--- src/rtl/cond_branch_pkg.sv ---
// Shared types for the branch-resolution slice: branch kinds, condition codes,
// stall FSM states and the zero-register number.
package cond_branch_pkg;

  typedef enum logic [1:0] {
    BR_NONE  = 2'd0,
    BR_B     = 2'd1,
    BR_BCOND = 2'd2,
    BR_CBZ   = 2'd3
  } br_type_t;

  typedef enum logic [3:0] {
    COND_EQ = 4'b0000,
    COND_NE = 4'b0001,
    COND_HS = 4'b0010,
    COND_LO = 4'b0011,
    COND_MI = 4'b0100,
    COND_PL = 4'b0101,
    COND_VS = 4'b0110,
    COND_VC = 4'b0111,
    COND_HI = 4'b1000,
    COND_LS = 4'b1001,
    COND_GE = 4'b1010,
    COND_LT = 4'b1011,
    COND_GT = 4'b1100,
    COND_LE = 4'b1101,
    COND_AL = 4'b1110,
    COND_NV = 4'b1111
  } cond_t;

  typedef enum logic {
    RUN   = 1'b0,
    STALL = 1'b1
  } state_t;

  localparam logic [4:0] XZR = 5'd31;

endpackage

--- src/rtl/cond_eval.sv ---
// Combinational B.cond evaluator: decides whether a condition code holds
// for a given {N,Z,C,V} flag vector.
module cond_eval
  import cond_branch_pkg::*;
(
  input  logic [3:0] flags,
  input  cond_t      cond,
  output logic       pass
);

  logic n, z, c, v;

  assign n = flags[3];
  assign z = flags[2];
  assign c = flags[1];
  assign v = flags[0];

  always_comb begin
    pass = 1'b0;
    case (cond)
      COND_EQ: pass = z;
      COND_NE: pass = !z;
      COND_HS: pass = c;
      COND_LO: pass = !c;
      COND_MI: pass = n;
      COND_PL: pass = !n;
      COND_VS: pass = v;
      COND_VC: pass = !v;
      COND_HI: pass = c & !z;
      COND_LS: pass = !(c & !z);
      COND_GE: pass = (n == v);
      COND_LT: pass = (n != v);
      COND_GT: pass = !z & (n == v);
      COND_LE: pass = !(!z & (n == v));
      default: pass = 1'b1;
    endcase
  end

endmodule

--- src/rtl/cond_branch_unit.sv ---
// Decode-stage branch resolver with NZCV register, EX flag forwarding and a
// one-cycle CBZ load-use stall. Optional counters under BRANCH_STATS_EN.
module cond_branch_unit
  import cond_branch_pkg::*;
#(
  parameter int DATA_W = 64,
  parameter int CNT_W  = 32
) (
  input  logic              clk,
  input  logic              reset,
  input  logic              ex_set_flags,
  input  logic [3:0]        ex_flags,
  input  logic              ex_is_load,
  input  logic [4:0]        ex_rd,
  input  logic [1:0]        dec_br_type,
  input  logic [3:0]        dec_cond,
  input  logic [4:0]        dec_rt,
  input  logic [DATA_W-1:0] dec_rt_data,
  output logic              br_taken,
  output logic              stall,
  output logic [3:0]        flags_q
`ifdef BRANCH_STATS_EN
  ,
  output logic [CNT_W-1:0]  br_count,
  output logic [CNT_W-1:0]  taken_count
`endif
);

  state_t     state, state_nxt;
  br_type_t   br_type;
  logic [3:0] eff_flags;
  logic       cond_pass;
  logic       rt_zero;
  logic       haz;
  logic       resolved;

  assign br_type   = br_type_t'(dec_br_type);
  assign eff_flags = ex_set_flags ? ex_flags : flags_q;
  assign rt_zero   = (dec_rt_data == '0);

  // XZR never has a producer, so a load "writing" it cannot create a hazard.
  assign haz = (br_type == BR_CBZ) && ex_is_load && (ex_rd == dec_rt) && (dec_rt != XZR);

  cond_eval u_cond_eval (
    .flags (eff_flags),
    .cond  (cond_t'(dec_cond)),
    .pass  (cond_pass)
  );

  always_comb begin
    resolved = 1'b0;
    case (br_type)
      BR_B:     resolved = 1'b1;
      BR_BCOND: resolved = cond_pass;
      BR_CBZ:   resolved = rt_zero;
      default:  resolved = 1'b0;
    endcase
  end

  always_comb begin
    state_nxt = state;
    br_taken  = 1'b0;
    stall     = 1'b0;
    if (!reset) begin
      case (state)
        RUN: begin
          if (haz) begin
            stall     = 1'b1;
            state_nxt = STALL;
          end else begin
            br_taken = resolved;
          end
        end
        STALL: begin
          br_taken  = resolved;
          state_nxt = RUN;
        end
        default: state_nxt = RUN;
      endcase
    end
  end

  always_ff @(posedge clk) begin
    if (reset) begin
      state   <= RUN;
      flags_q <= 4'b0000;
    end else begin
      state <= state_nxt;
      if (ex_set_flags) flags_q <= ex_flags;
    end
  end

`ifdef BRANCH_STATS_EN
  // Both counters stick at all-ones rather than wrapping.
  always_ff @(posedge clk) begin
    if (reset) begin
      br_count    <= '0;
      taken_count <= '0;
    end else begin
      if ((br_type != BR_NONE) && !stall && (br_count != '1))
        br_count <= br_count + 1'b1;
      if (br_taken && (taken_count != '1))
        taken_count <= taken_count + 1'b1;
    end
  end
`endif

endmodule

--- config.mk ---
export PLATFORM = ihp-sg13g2
export DESIGN_NAME = cond_branch_unit
export DESIGN_NICKNAME = d
export VERILOG_FILES = /design/src/rtl/cond_branch_pkg.sv /design/src/rtl/cond_eval.sv /design/src/rtl/cond_branch_unit.sv
export SDC_FILE = /design/constraint.sdc
export NUM_CORES = 1
export LEC_CHECK = 0
export BUFFER_PORTS_ARGS = -buffer_cell sg13g2_buf_2
export CORE_AREA = 18 18 81 84
export DETAILED_ROUTE_END_ITERATION = 6
export DIE_AREA = 0 0 99 102
export PLACE_DENSITY = 0.79
export SETUP_SLACK_MARGIN = 0.2
export SYNTH_ARGS = -nofsm -noshare
export SYNTH_HDL_FRONTEND = slang
export SYNTH_SLANG_ARGS = --single-unit
export TNS_END_PERCENT = 50
--- constraint.sdc ---
create_clock -name clk -period 1.2 [get_ports clk]
set_input_delay 0.24 -clock clk [delete_from_list [all_inputs] [get_ports clk]]
set_output_delay 0.24 -clock clk [all_outputs]
set_load 0.03 [all_outputs]
==> out/metrics.csv, run 1 <==
stage,metric,value,unit
global_route,grt_start_max_net_pins,8,
timing,relSlewSlack,92.0,%
detailed_routing,wirelength,5050,um
cts,cts_buffers,3,
global_route,first_global_vias,1045,
critical_path,critPathMaxFanout,2,
finish,fin_nets,287,
placement,hpwl,4770,um
yosys,ys_ff_latch,5,
placement,dp_slack,-0.267,ns
yosys,netlist_instances,75,
yosys,avgSynthCellArea,14.2,sq um
status,outcome,"complete, but fails checks",
critical_path,cp_slowest_stage_delay,0.19,ns
critical_path,crit_slowest_cell,mux4_1,
timing,clock_skew,0,ns
die,row_count,17,
placement,gp_congestion,0.490,
critical_path,required,0.96,ns
timing,fmax,700,MHz
die,die_area,10100,sq um
timing,hold_viol_final,0,
yosys,yosysSeqAreaShare,22.9,%
timing,tightest_slew,0.201,ns
global_route,grt_usage,6.78,%
cts,cts_buffer_depth,2,
pwr,leakagePower,127,nW
die,die_w,99,um
detailed_routing,avgViaCountPerCell,5.03,
finish,area_delta_synth_final,99.3,%
yosys,yosysTopAreaCellShare,22.9,%
die,dieHeight,102,um
finish,fin_area,2130,sq um
detailed_routing,ant_nets,0,
timing,post-route-period-util,119,%
critical_path,worstSetupStartpointType,register,
timing,drv_fanout,0,
yosys,synthesis.area,1070,sq um
finish,layout-drive-gt1-share,51.0,%
detailed_routing,drt-initial-drc-count,38,
critical_path,cp_cell_sequence,nor2b_2 -> a21o_2 -> mux4_1 -> xnor2_1 -> a221oi_1 -> nor4_2 -> buf_4,
placement,dpl_cell_area,2070,sq um
placement,dpl.cell_count,193,
detailed_routing,wire_per_inst,25.5,um
finish,insertedDiodeCount,0,
cts,cts_tree,done,
status,failed_checks,negative setup slack,
job,drv_cap,0,
finish,post-route-util,53.1,%
finish,final_cells,198,
finish,nFillCells,263,
die,io_pins,94,
placement,io_buffers,93,
timing,fin_crit,1.43,ns
min_path,hold_class,in -> reg,
pwr,power_density,251,nW/um^2
yosys,synth_cell_type_count,23,
yosys,ys_top_cells_by_area,"dfrbpq_1, nor4_1, xnor2_1",
detailed_routing,route.detailed.drc,0,
die,nWellTaps,0,
timing,fin_ws,-0.228,ns
global_route,grt_pass1_wl,7260,um
global_route,overflow,0,
cts,path_clk_slew,0.04,ns
timing,drv_slew,0,
die,core,4010,sq um
pwr,peakVddDrop,0.00433,V
critical_path,crit_path_end_kind,output port,
cts,clock_sinks,5,
cts,root_buffer,buf_2,
critical_path,critical_path_class,reg -> out,
detailed_routing,drtPass1Iterations,4,
cts,clkLatencyLatePin,0.14,ns
detailed_routing,route.vias.total,996,
yosys,synth_top_flop_cell,dfrbpq_1,
timing,finalSetupViolCount,2,
timing,rsz0062_at_grt,yes,
cts,htreeDepth,1,
yosys,yosys_warnings,1,
die,start_util,26.7,%
global_route,antenna_found_initial,0,
yosys,synth.largest_area_cell,dfrbpq_1,
critical_path,arrival,1.19,ns
power breakdown:
group	total, mW	internal [mW]	switching (mW)
clock network	0.0907	0.0514	0.0391
registers	0.237	0.234	0.00312
logic	0.208	0.130	0.0779
repair_timing:
item                                    in CTS  in global routing
hold buffers                                 0                  0
endpoints found under the setup margin       2                  3
pin swaps                                    2                  2
setup buffers                                1                  0
resized for setup                            2                  1
synth_stat cells, types with 2 or more instances:
master    count
a21oi_1       4
dfrbpq_1      5
inv_1         2
mux2_1        4
nand2_1       3
nand2b_1      2
nand4_1       6
nor2_1        3
nor2b_1       6
nor4_1       20
o21ai_1       2
xnor2_1       7
path summary, 6_finish.rpt:
kind	start	end	slack (ns)	depth (start not counted)
setup / recovery	flags_q[2]	br_taken	-0.23	7
hold / removal	reset	state	0.26	2
setup reg to reg	state	state	0.50	4
hold reg to reg	state	state	0.46	4
per-layer routing:
| metal | global-route usage (%) | share of wire, % | wire length [um] |
|---|---|---|---|
| Metal5 | 0 | 0 | 0 |
| Metal2 | 21.9 | 72 | 3640 |
| Metal3 | 6.87 | 26 | 1290 |
| Metal4 | 0 | 2.4 | 121 |
layout make-up:
type	instances	area, sq um	share of cell area, %
Multi-Input combinational cell	66	782	36.7
Timing Repair Buffer	116	1020	48.0
Tie cell	5	36.3	1.70
Inverter	2	10.9	0.511
Clock inverter	1	5.44	0.256
Sequential cell	5	245	11.5
Clock buffer	3	27.2	1.28
metrics by stage:
stage	total power [mW]	setup TNS, ns	hold WS, ns
floorplan	0.316	-0.164	0.293
global placement	0.439	-0.348	0.413
detailed placement	0.442	-0.370	0.412
CTS	0.535	-0.371	0.266
global route	0.562	-0.498	0.275
finish	0.535	-0.307	0.262
sequential cells by signal, summed over array words and instances, names as in the netlist:
signal / count
flags_q: 4
state: 1
logic make-up (layout without fill, tap and decap cells):
kind of cell,Yosys count,after routing,share of synthesized area [%]
buf+inv,3,122,5.26
simple gates,44,44,41.1
flops,5,5,22.9
xor+xnor,8,8,10.9
compound gates,9,9,8.83
mux,5,5,10.4
other cells,1,5,0.679
cells in the final DEF, fill, tap and decap left out, types with 3 or more instances in the layout:
cell type / count
buf_2: 95
buf_1: 22
a21oi_1: 4
inv_1: 3
tiehi: 5
nand2_1: 3
nor2_1: 3
nand4_1: 6
dfrbpq_1: 5
nor4_1: 18
nor2b_1: 6
mux2_1: 4
xnor2_1: 7
worst max-delay path, delay by kind of cell, from the launching register on:
kind | cells | cell delay [ns]
flip-flops | 1 | 0.18
multiplexers | 1 | 0.19
AND/OR/NAND/NOR | 2 | 0.24
XOR/XNOR | 1 | 0.08
buffers and inverters | 1 | 0.15
AO/OA/AOI/OAI | 2 | 0.22
Note: power is estimated with default switching activity, not from simulation.
==> run 2: changes to the inputs <==
--- a/config.mk
+++ b/config.mk
@@ -5,11 +5,11 @@
 export SDC_FILE = /design/constraint.sdc
 export NUM_CORES = 1
 export LEC_CHECK = 0
+export ABC_AREA = 1
 export BUFFER_PORTS_ARGS = -buffer_cell sg13g2_buf_2
-export CORE_AREA = 18 18 81 84
+export CORE_UTILIZATION = 34
 export DETAILED_ROUTE_END_ITERATION = 6
-export DIE_AREA = 0 0 99 102
-export PLACE_DENSITY = 0.79
+export PLACE_DENSITY = 0.86
 export SETUP_SLACK_MARGIN = 0.2
 export SYNTH_ARGS = -nofsm -noshare
 export SYNTH_HDL_FRONTEND = slang
==> run 2 against run 1 <==
Net effect: the flow still finishes with violations (negative setup slack); synthesized cell count grew 81%; global-route usage grew 0.52 points; critical endpoint unchanged; area after synthesis increased by 28%; via count up 11%; final cell count grew 25%.
==> out/metrics.csv, run 2 <==
stage,metric,value,unit,change
pwr,peakVddDrop,0.00468,V,was 0.00433 V
placement,gp_congestion,0.607,,was 0.490
timing,clock_skew,0,ns,unchanged
detailed_routing,metal3_wirelength,2760,um,was 1290 um
timing,hold_viol_final,0,,unchanged
global_route,grt_use_metal3,13.9,%,was 6.87%
cts,cts_buffers,3,,unchanged
status,outcome,"complete, but fails checks",,unchanged
global_route,overflow,0,,unchanged
timing,drv_slew,0,,unchanged
finish,layout-drive-gt1-share,52.4,%,was 51.0%
cts,cts_buffer_depth,2,,unchanged
yosys,synth_mux_area_share,0,%,was 10.4%
timing,fin_ws,-0.0685,ns,was -0.228 ns
pwr,combinationalPowerShare,41.4,%,was 38.8%
detailed_routing,ant_nets,0,,unchanged
min_path,holdPathEnd,flags_q[2],,was state
placement,io_buffers,93,,unchanged
detailed_routing,avgViaCountPerCell,4.45,,was 5.03
placement,dp_slack,-0.138,ns,was -0.267 ns
global_route,antenna_found_initial,0,,unchanged
detailed_routing,wirelength,5100,um,was 5050 um
pwr,seq_power_share,41.8,%,was 44.2%
global_route,grt_usage,7.30,%,was 6.78%
job,drv_cap,0,,unchanged
detailed_routing,wirelength_metal2,2300,um,was 3640 um
yosys,netlist_instances,136,,was 75
finish,regMostFlops,flags_q,,unchanged
critical_path,worstSetupStartpointType,register,,unchanged
min_path,hold_path_depth,2,,unchanged
timing,rsz0062_at_grt,yes,,unchanged
yosys,synth_cell_type_count,20,,was 23
finish,area_delta_synth_final,77.9,%,was 99.3%
cts,root_buffer,buf_2,,unchanged
yosys,synthTopCellsByCount,"nor2_1, nand2_1, nand2_2",,"was nor4_1, xnor2_1, nand4_1, nor2b_1, dfrbpq_1"
yosys,yosysMostFrequentCell,nor2_1,,was nor4_1
yosys,synth.largest_area_cell,nor2_1,,was dfrbpq_1
critical_path,required,0.96,ns,about the same
yosys,yosysSeqAreaShare,17.9,%,was 22.9%
global_route,first_global_vias,1197,,was 1045
critical_path,arrival,1.03,ns,was 1.19 ns
yosys,synth_compound_area_share,3.44,%,was 8.83%
yosys,synth_xor_area_share,1.06,%,was 10.9%
timing,fmax,788,MHz,was 700 MHz
critical_path,r2r_cells,4,,unchanged
detailed_routing,drt-initial-drc-count,48,,was 38
detailed_routing,wire_per_inst,20.6,um,was 25.5 um
critical_path,critPathMaxFanout,3,,was 2
global_route,grt_pass1_wl,7520,um,was 7260 um
finish,layout_commonest_cell,buf_2,,unchanged
detailed_routing,route.vias.total,1104,,was 996
pwr,p_int,419,uW,was 415 uW
cts,clock_sinks,5,,unchanged
global_route,grt_start_max_net_pins,8,,unchanged
timing,drv_fanout,0,,unchanged
global_route,grt_use_metal4,0.155,%,was 0%
timing,relSlewSlack,93.8,%,was 92.0%
min_path,hold_class,in -> reg,,unchanged
placement,hpwl,4550,um,was 4770 um
critical_path,reg2reg_to,state,,unchanged
critical_path,crit_path_end_kind,output port,,unchanged
pwr,power_switching,156,uW,was 120 uW
yosys,yosysTopAreaCellShare,19.0,%,was 22.9%
global_route,busiest_layer,Metal2,,unchanged
die,die_w,98.5,um,was 99 um
die,die_area,9710,sq um,was 10100 sq um
yosys,synth_top_flop_cell,dfrbpq_1,,unchanged
yosys,synth_comb_area_leader,simple AND/OR/NAND/NOR gates,,unchanged
pwr,leakagePower,96.3,nW,was 127 nW
finish,reg.largest.list,"flags_q (4), state (1)",,unchanged
pwr,clock_power_share,16.7,%,was 16.9%
die,nWellTaps,0,,unchanged
die,io_pins,94,,unchanged
critical_path,critical_path_class,reg -> out,,unchanged
die,core,3800,sq um,was 4010 sq um
yosys,synthesis.area,1370,sq um,was 1070 sq um
detailed_routing,route.detailed.drc,0,,unchanged
detailed_routing,wl_metal4,39,um,was 121 um
yosys,ys_top_cells_by_area,"nor2_1, dfrbpq_1, nand2_2",,"was dfrbpq_1, nor4_1, xnor2_1"
cts,htreeDepth,1,,unchanged
yosys,yosys_warnings,1,,unchanged
finish,insertedDiodeCount,0,,unchanged
cts,hold_buffers,0,,unchanged
critical_path,r2r_slack,0.44,ns,was 0.50 ns
die,dieHeight,98.5,um,was 102 um
finish,largest_register_ffs,4,,unchanged
detailed_routing,drtPass1Iterations,4,,unchanged
die,row_count,16,,was 17
timing,finalSetupTns,-0.0763,ns,was -0.307 ns
yosys,ys_ff_latch,5,,unchanged
yosys,avgSynthCellArea,10.1,sq um,was 14.2 sq um
cts,path_clk_slew,0.04,ns,about the same
cts,clkLatencyLatePin,0.15,ns,was 0.14 ns
die,start_util,36.1,%,was 26.7%
finish,fin_nets,337,,was 287
min_path,worstHoldStart,reset,,unchanged
yosys,yosys.area_share.simple,70.6,%,was 41.1%
status,failed_checks,negative setup slack,,unchanged
critical_path,r2r-start,state,,unchanged
timing,finalSetupViolCount,2,,unchanged
timing,tightest_slew,0.155,ns,was 0.201 ns
global_route,grtUsagemetal2,15.3,%,was 21.9%
pwr,power_density,235,nW/um^2,was 251 nW/um^2
timing,post-route-period-util,106,%,was 119%
finish,layout_common_cells,"buf_2, nor2_1, nand2_2",,"was buf_2, buf_1, nor4_1"
pwr,switching_share,27.1,%,was 22.5%
timing,fin_crit,1.27,ns,was 1.43 ns
cts,cts_tree,done,,unchanged
-- run 2: critical path, cell delays in order, from the launching register on --
cell and delay, ns:
dfrbpq_2 0.20, inv_2 0.03, nand2_2 0.03, nand2_2 0.07
nand2_2 0.05, nand2_2 0.06, nand2_2 0.03, nand3_1 0.06
nand2_1 0.05, nand2_2 0.05, nand2_2 0.03, nand2_2 0.04
a21oi_2 0.08, buf_8 0.09
-- run 2: worst max path at each step --
stage | startpoint | endpoint | slack [ns] | cells after the start
global placement | ex_set_flags | br_taken | -0.11 | 14
global route | flags_q[0] | br_taken | -0.16 | 13
floorplan | flags_q[0] | br_taken | 0.12 | 12
CTS | flags_q[0] | br_taken | -0.08 | 13
detailed placement | ex_set_flags | br_taken | -0.14 | 14
finish | flags_q[0] | br_taken | -0.07 | 13
-- run 2: power groups by stage --
| stage | Combinational (mW) | Clock, mW | Sequential [mW] |
|---|---|---|---|
| floorplan | 0.0843 | 0 | 0.249 |
| global placement | 0.218 | 0 | 0.242 |
| detailed placement | 0.223 | 0 | 0.243 |
| CTS | 0.236 | 0.0986 | 0.240 |
| global route | 0.260 | 0.113 | 0.241 |
| finish | 0.238 | 0.0960 | 0.240 |
-- run 2: repair_timing --
action	4_1_cts	5_1_grt
endpoints found under the setup margin	2	2
pin swaps	4	1
gates resized for setup	9	2
setup buffers	3	0
-- run 2: logic make-up after synthesis --
family                    after synthesis
AOI/OAI and AO/OA                       4
other                                   1
buffers and inverters                  14
xor gates and xnor gates                1
DFF                                     5
and+or+nand+nor                       111
-- run 2: layer usage --
layer,part of all wire (%),up-vias
Metal1,-,665
Metal2,45,431
Metal3,54,8
Metal4,0.76,0
Metal5,0,-
-- run 2: cell type report --
| type | count | area (sq um) |
|---|---|---|
| tie cells | 5 | 36.3 |
| fillers | 237 | 1360 |
| inverters | 14 | 90.7 |
| flip-flops and latches | 5 | 250 |
| clock buffers | 3 | 27.2 |
| repair buffers | 104 | 953 |
| multi-input cells | 116 | 1080 |
| clock inverters | 1 | 5.44 |
-- run 2: stage by stage --
stage / utilization (%) / std cells / area [sq um] / hold WS, ns / total power, mW
after floorplan: - / 140 / 1420 / 0.293 / 0.333
after global placement: 61.1 / 241 / 2320 / 0.405 / 0.460
after detailed placement: 61.1 / 241 / 2320 / 0.410 / 0.465
after CTS: 64.0 / 248 / 2430 / 0.259 / 0.575
after global routing: 64.2 / 248 / 2440 / 0.249 / 0.613
final: 64.2 / 248 / 2440 / 0.260 / 0.574
==> run 3: changes to the inputs <==
--- a/config.mk
+++ b/config.mk
@@ -6,10 +6,12 @@
 export NUM_CORES = 1
 export LEC_CHECK = 0
 export ABC_AREA = 1
-export BUFFER_PORTS_ARGS = -buffer_cell sg13g2_buf_2
-export CORE_UTILIZATION = 34
+export CORE_AREA = 18 18 81 84
+export CTS_CLUSTER_SIZE = 6
 export DETAILED_ROUTE_END_ITERATION = 6
-export PLACE_DENSITY = 0.86
+export DIE_AREA = 0 0 99 102
+export DONT_BUFFER_PORTS = 1
+export PLACE_DENSITY = 0.58
 export SETUP_SLACK_MARGIN = 0.2
 export SYNTH_ARGS = -nofsm -noshare
 export SYNTH_HDL_FRONTEND = slang
==> run 3 against run 2 <==
Net effect: largest power group unchanged; global-route usage decreased by 1.4 points; die area increased by 4.0%; the flow still finishes with violations (negative setup slack); highest routed layer unchanged; sequential power about the same.
==> out/metrics.csv, run 3 (synthesis gave the netlist of run 2 again) <==
stage,metric,value,unit,change
status,outcome,"complete, but fails checks",,unchanged
status,failed_checks,negative setup slack,,unchanged
cts,path_clk_slew,0.04,ns,about the same
global_route,antenna_found_initial,0,,unchanged
global_route,grt_pass1_wl,6460,um,was 7520 um
pwr,power_density,292,nW/um^2,was 235 nW/um^2
pwr,seq_power_share,53.8,%,was 41.8%
timing,drv_fanout,0,,unchanged
critical_path,r2r_cells,4,,unchanged
pwr,leakagePower,159,nW,was 96.3 nW
cts,hold_buffers,0,,unchanged
critical_path,crit_slowest_cell,dfrbpq_2,,unchanged
finish,fin_nets,240,,was 337
critical_path,cp.depth,12,,was 13
detailed_routing,wirelength,4290,um,was 5100 um
finish,insertedDiodeCount,0,,unchanged
cts,root_buffer,buf_2,,unchanged
critical_path,reg2reg_to,state,,unchanged
global_route,overflow,0,,unchanged
cts,cts_buffer_depth,2,,unchanged
detailed_routing,wl_metal4,21,um,was 39 um
detailed_routing,drtPass1Iterations,4,,unchanged
finish,layout_common_cells,"nor2_1, nand2_1, nand2_2",,"was buf_2, nor2_1, nand2_2"
global_route,first_global_vias,940,,was 1197
pwr,combinationalPowerShare,26.1,%,was 41.4%
critical_path,crit_buf_inv,1,,was 2
detailed_routing,route.vias.total,855,,was 1104
die,die_w,99,um,was 98.5 um
job,drv_cap,0,,unchanged
pwr,total_power,447,uW,was 574 uW
min_path,hold_path_depth,1,,was 2
critical_path,critPathMaxFanout,3,,unchanged
cts,cts_buffers,3,,unchanged
finish,area_delta_synth_final,11.5,%,was 77.9%
timing,hold_viol_final,0,,unchanged
critical_path,r2r_slack,0.46,ns,was 0.44 ns
placement,gp_congestion,0.678,,was 0.607
min_path,worstHoldStart,reset,,unchanged
timing,tightest_slew,0.165,ns,was 0.155 ns
placement,hpwl,3990,um,was 4550 um
critical_path,critical_path_class,reg -> out,,unchanged
global_route,grt_start_max_net_pins,8,,unchanged
detailed_routing,drt-initial-drc-count,34,,was 48
detailed_routing,route.detailed.drc,0,,unchanged
cts,clock_sinks,5,,unchanged
timing,drv_slew,0,,unchanged
timing,post-route-period-util,104,%,was 106%
finish,regMostFlops,flags_q,,unchanged
detailed_routing,metal3_wirelength,2150,um,was 2760 um
pwr,switching_share,25.0,%,was 27.1%
critical_path,crit_path_end_kind,output port,,unchanged
placement,dpl_cell_area,1450,sq um,was 2320 sq um
cts,clkLatencyLatePin,0.14,ns,was 0.15 ns
cts,htreeDepth,1,,unchanged
min_path,hold_class,in -> reg,,unchanged
cts,cts_tree,done,,unchanged
timing,fmax,803,MHz,was 788 MHz
global_route,grt_usage,5.90,%,was 7.30%
min_path,holdPathEnd,state,,was flags_q[2]
pwr,power_switching,112,uW,was 156 uW
pwr,clock_power_share,20.1,%,was 16.7%
finish,reg.largest.list,"flags_q (4), state (1)",,unchanged
finish,largest_register_ffs,4,,unchanged
timing,fin_crit,1.24,ns,was 1.27 ns
finish,layout-drive-gt1-share,23.8,%,was 52.4%
die,dieHeight,102,um,was 98.5 um
timing,rsz0062_at_grt,yes,,unchanged
finish,nFillCells,279,,was 237
timing,finalSetupTns,-0.0446,ns,was -0.0763 ns
timing,holdWs,0.150,ns,was 0.260 ns
die,io_pins,94,,unchanged
die,nWellTaps,0,,unchanged
critical_path,cp_slowest_stage_delay,0.20,ns,about the same
critical_path,cp_common_cell,nand2_2,,unchanged
finish,layout_commonest_cell,nor2_1,,was buf_2
critical_path,worstSetupStartpointType,register,,unchanged
detailed_routing,ant_nets,0,,unchanged
finish,fin_area,1530,sq um,was 2440 sq um
die,row_count,17,,was 16
die,start_util,34.2,%,was 36.1%
pwr,peakVddDrop,0.00183,V,was 0.00468 V
timing,clock_skew,0,ns,unchanged
timing,relSlewSlack,93.4,%,was 93.8%
detailed_routing,avgViaCountPerCell,5.66,,was 4.45
timing,finalSetupViolCount,1,,was 2
placement,io_buffers,0,,was 93
critical_path,required,0.96,ns,about the same
pwr,p_int,335,uW,was 419 uW
critical_path,arrival,1.00,ns,was 1.03 ns
detailed_routing,wirelength_metal2,2120,um,was 2300 um
die,die_area,10100,sq um,was 9710 sq um
placement,dp_slack,-0.0249,ns,was -0.138 ns
critical_path,cp_cell_sequence,inv_2 -> nand2_2 -> nand2_2 -> nand2_2 -> nand2_2 -> nand2_2 -> nand3_1 -> nand2_1 -> nand2_2 -> nand2_2 -> nand2_2 -> a21oi_2,,was inv_2 -> nand2_2 -> nand2_2 -> nand2_2 -> nand2_2 -> nand2_2 -> nand3_1 -> nand2_1 -> nand2_2 -> nand2_2 -> nand2_2 -> a21oi_2 -> buf_8
critical_path,startpoint,flags_q[3],,was flags_q[0]
detailed_routing,wire_per_inst,28.4,um,was 20.6 um
timing,fin_ws,-0.0446,ns,was -0.0685 ns
critical_path,r2r-start,state,,unchanged
critical_path,crit_family,simple AND/OR/NAND/NOR gates,,unchanged
die,core,4010,sq um,was 3800 sq um
-- run 3: what timing repair did --
action,4_1_cts,5_1_grt
setup buffers,2,1
pin swaps,4,3
setup endpoints to repair,2,2
resized for setup,5,1
cloned,0,0
-- run 3: layout make-up --
cell class	instances	area, sq um	share of cell area, %
Inverter	14	92.5	6.05
Timing Repair Buffer	7	50.8	3.32
Clock buffer	3	27.2	1.78
Clock inverter	1	5.44	0.356
Tie cell	5	36.3	2.37
Multi-Input combinational cell	116	1070	69.8
Sequential cell	5	250	16.4
-- run 3: how the worst max path moves through the flow --
stage | endpoint | slack (ns)
floorplan | br_taken | 0.12
global placement | br_taken | 0.01
detailed placement | br_taken | -0.02
CTS | br_taken | -0.08
global route | br_taken | -0.17
finish | br_taken | -0.04
-- run 3: metrics by stage --
stage                     instances  util [%]
final                           151      38.1
after CTS                       150      37.9
after global placement          144      36.2
after detailed placement        144      36.2
after global routing            151      38.1
after floorplan                 140         -
-- run 3: routing by layer --
metal | global-route usage (%) | part of all wire, % | up-vias
Metal3 | 10.7 | 50 | 6
Metal5 | 0 | 0 | -
Metal1 | - | - | 469
Metal2 | 13.1 | 49 | 380
Metal4 | 0 | 0.49 | 0
-- run 3: power by group through the flow --
stage	combinational (mW)	clock [mW]	sequential, mW
after global placement	0.106	0	0.242
after global routing	0.132	0.103	0.242
after detailed placement	0.110	0	0.243
after floorplan	0.0843	0	0.249
final	0.117	0.0898	0.241
after CTS	0.115	0.0936	0.241
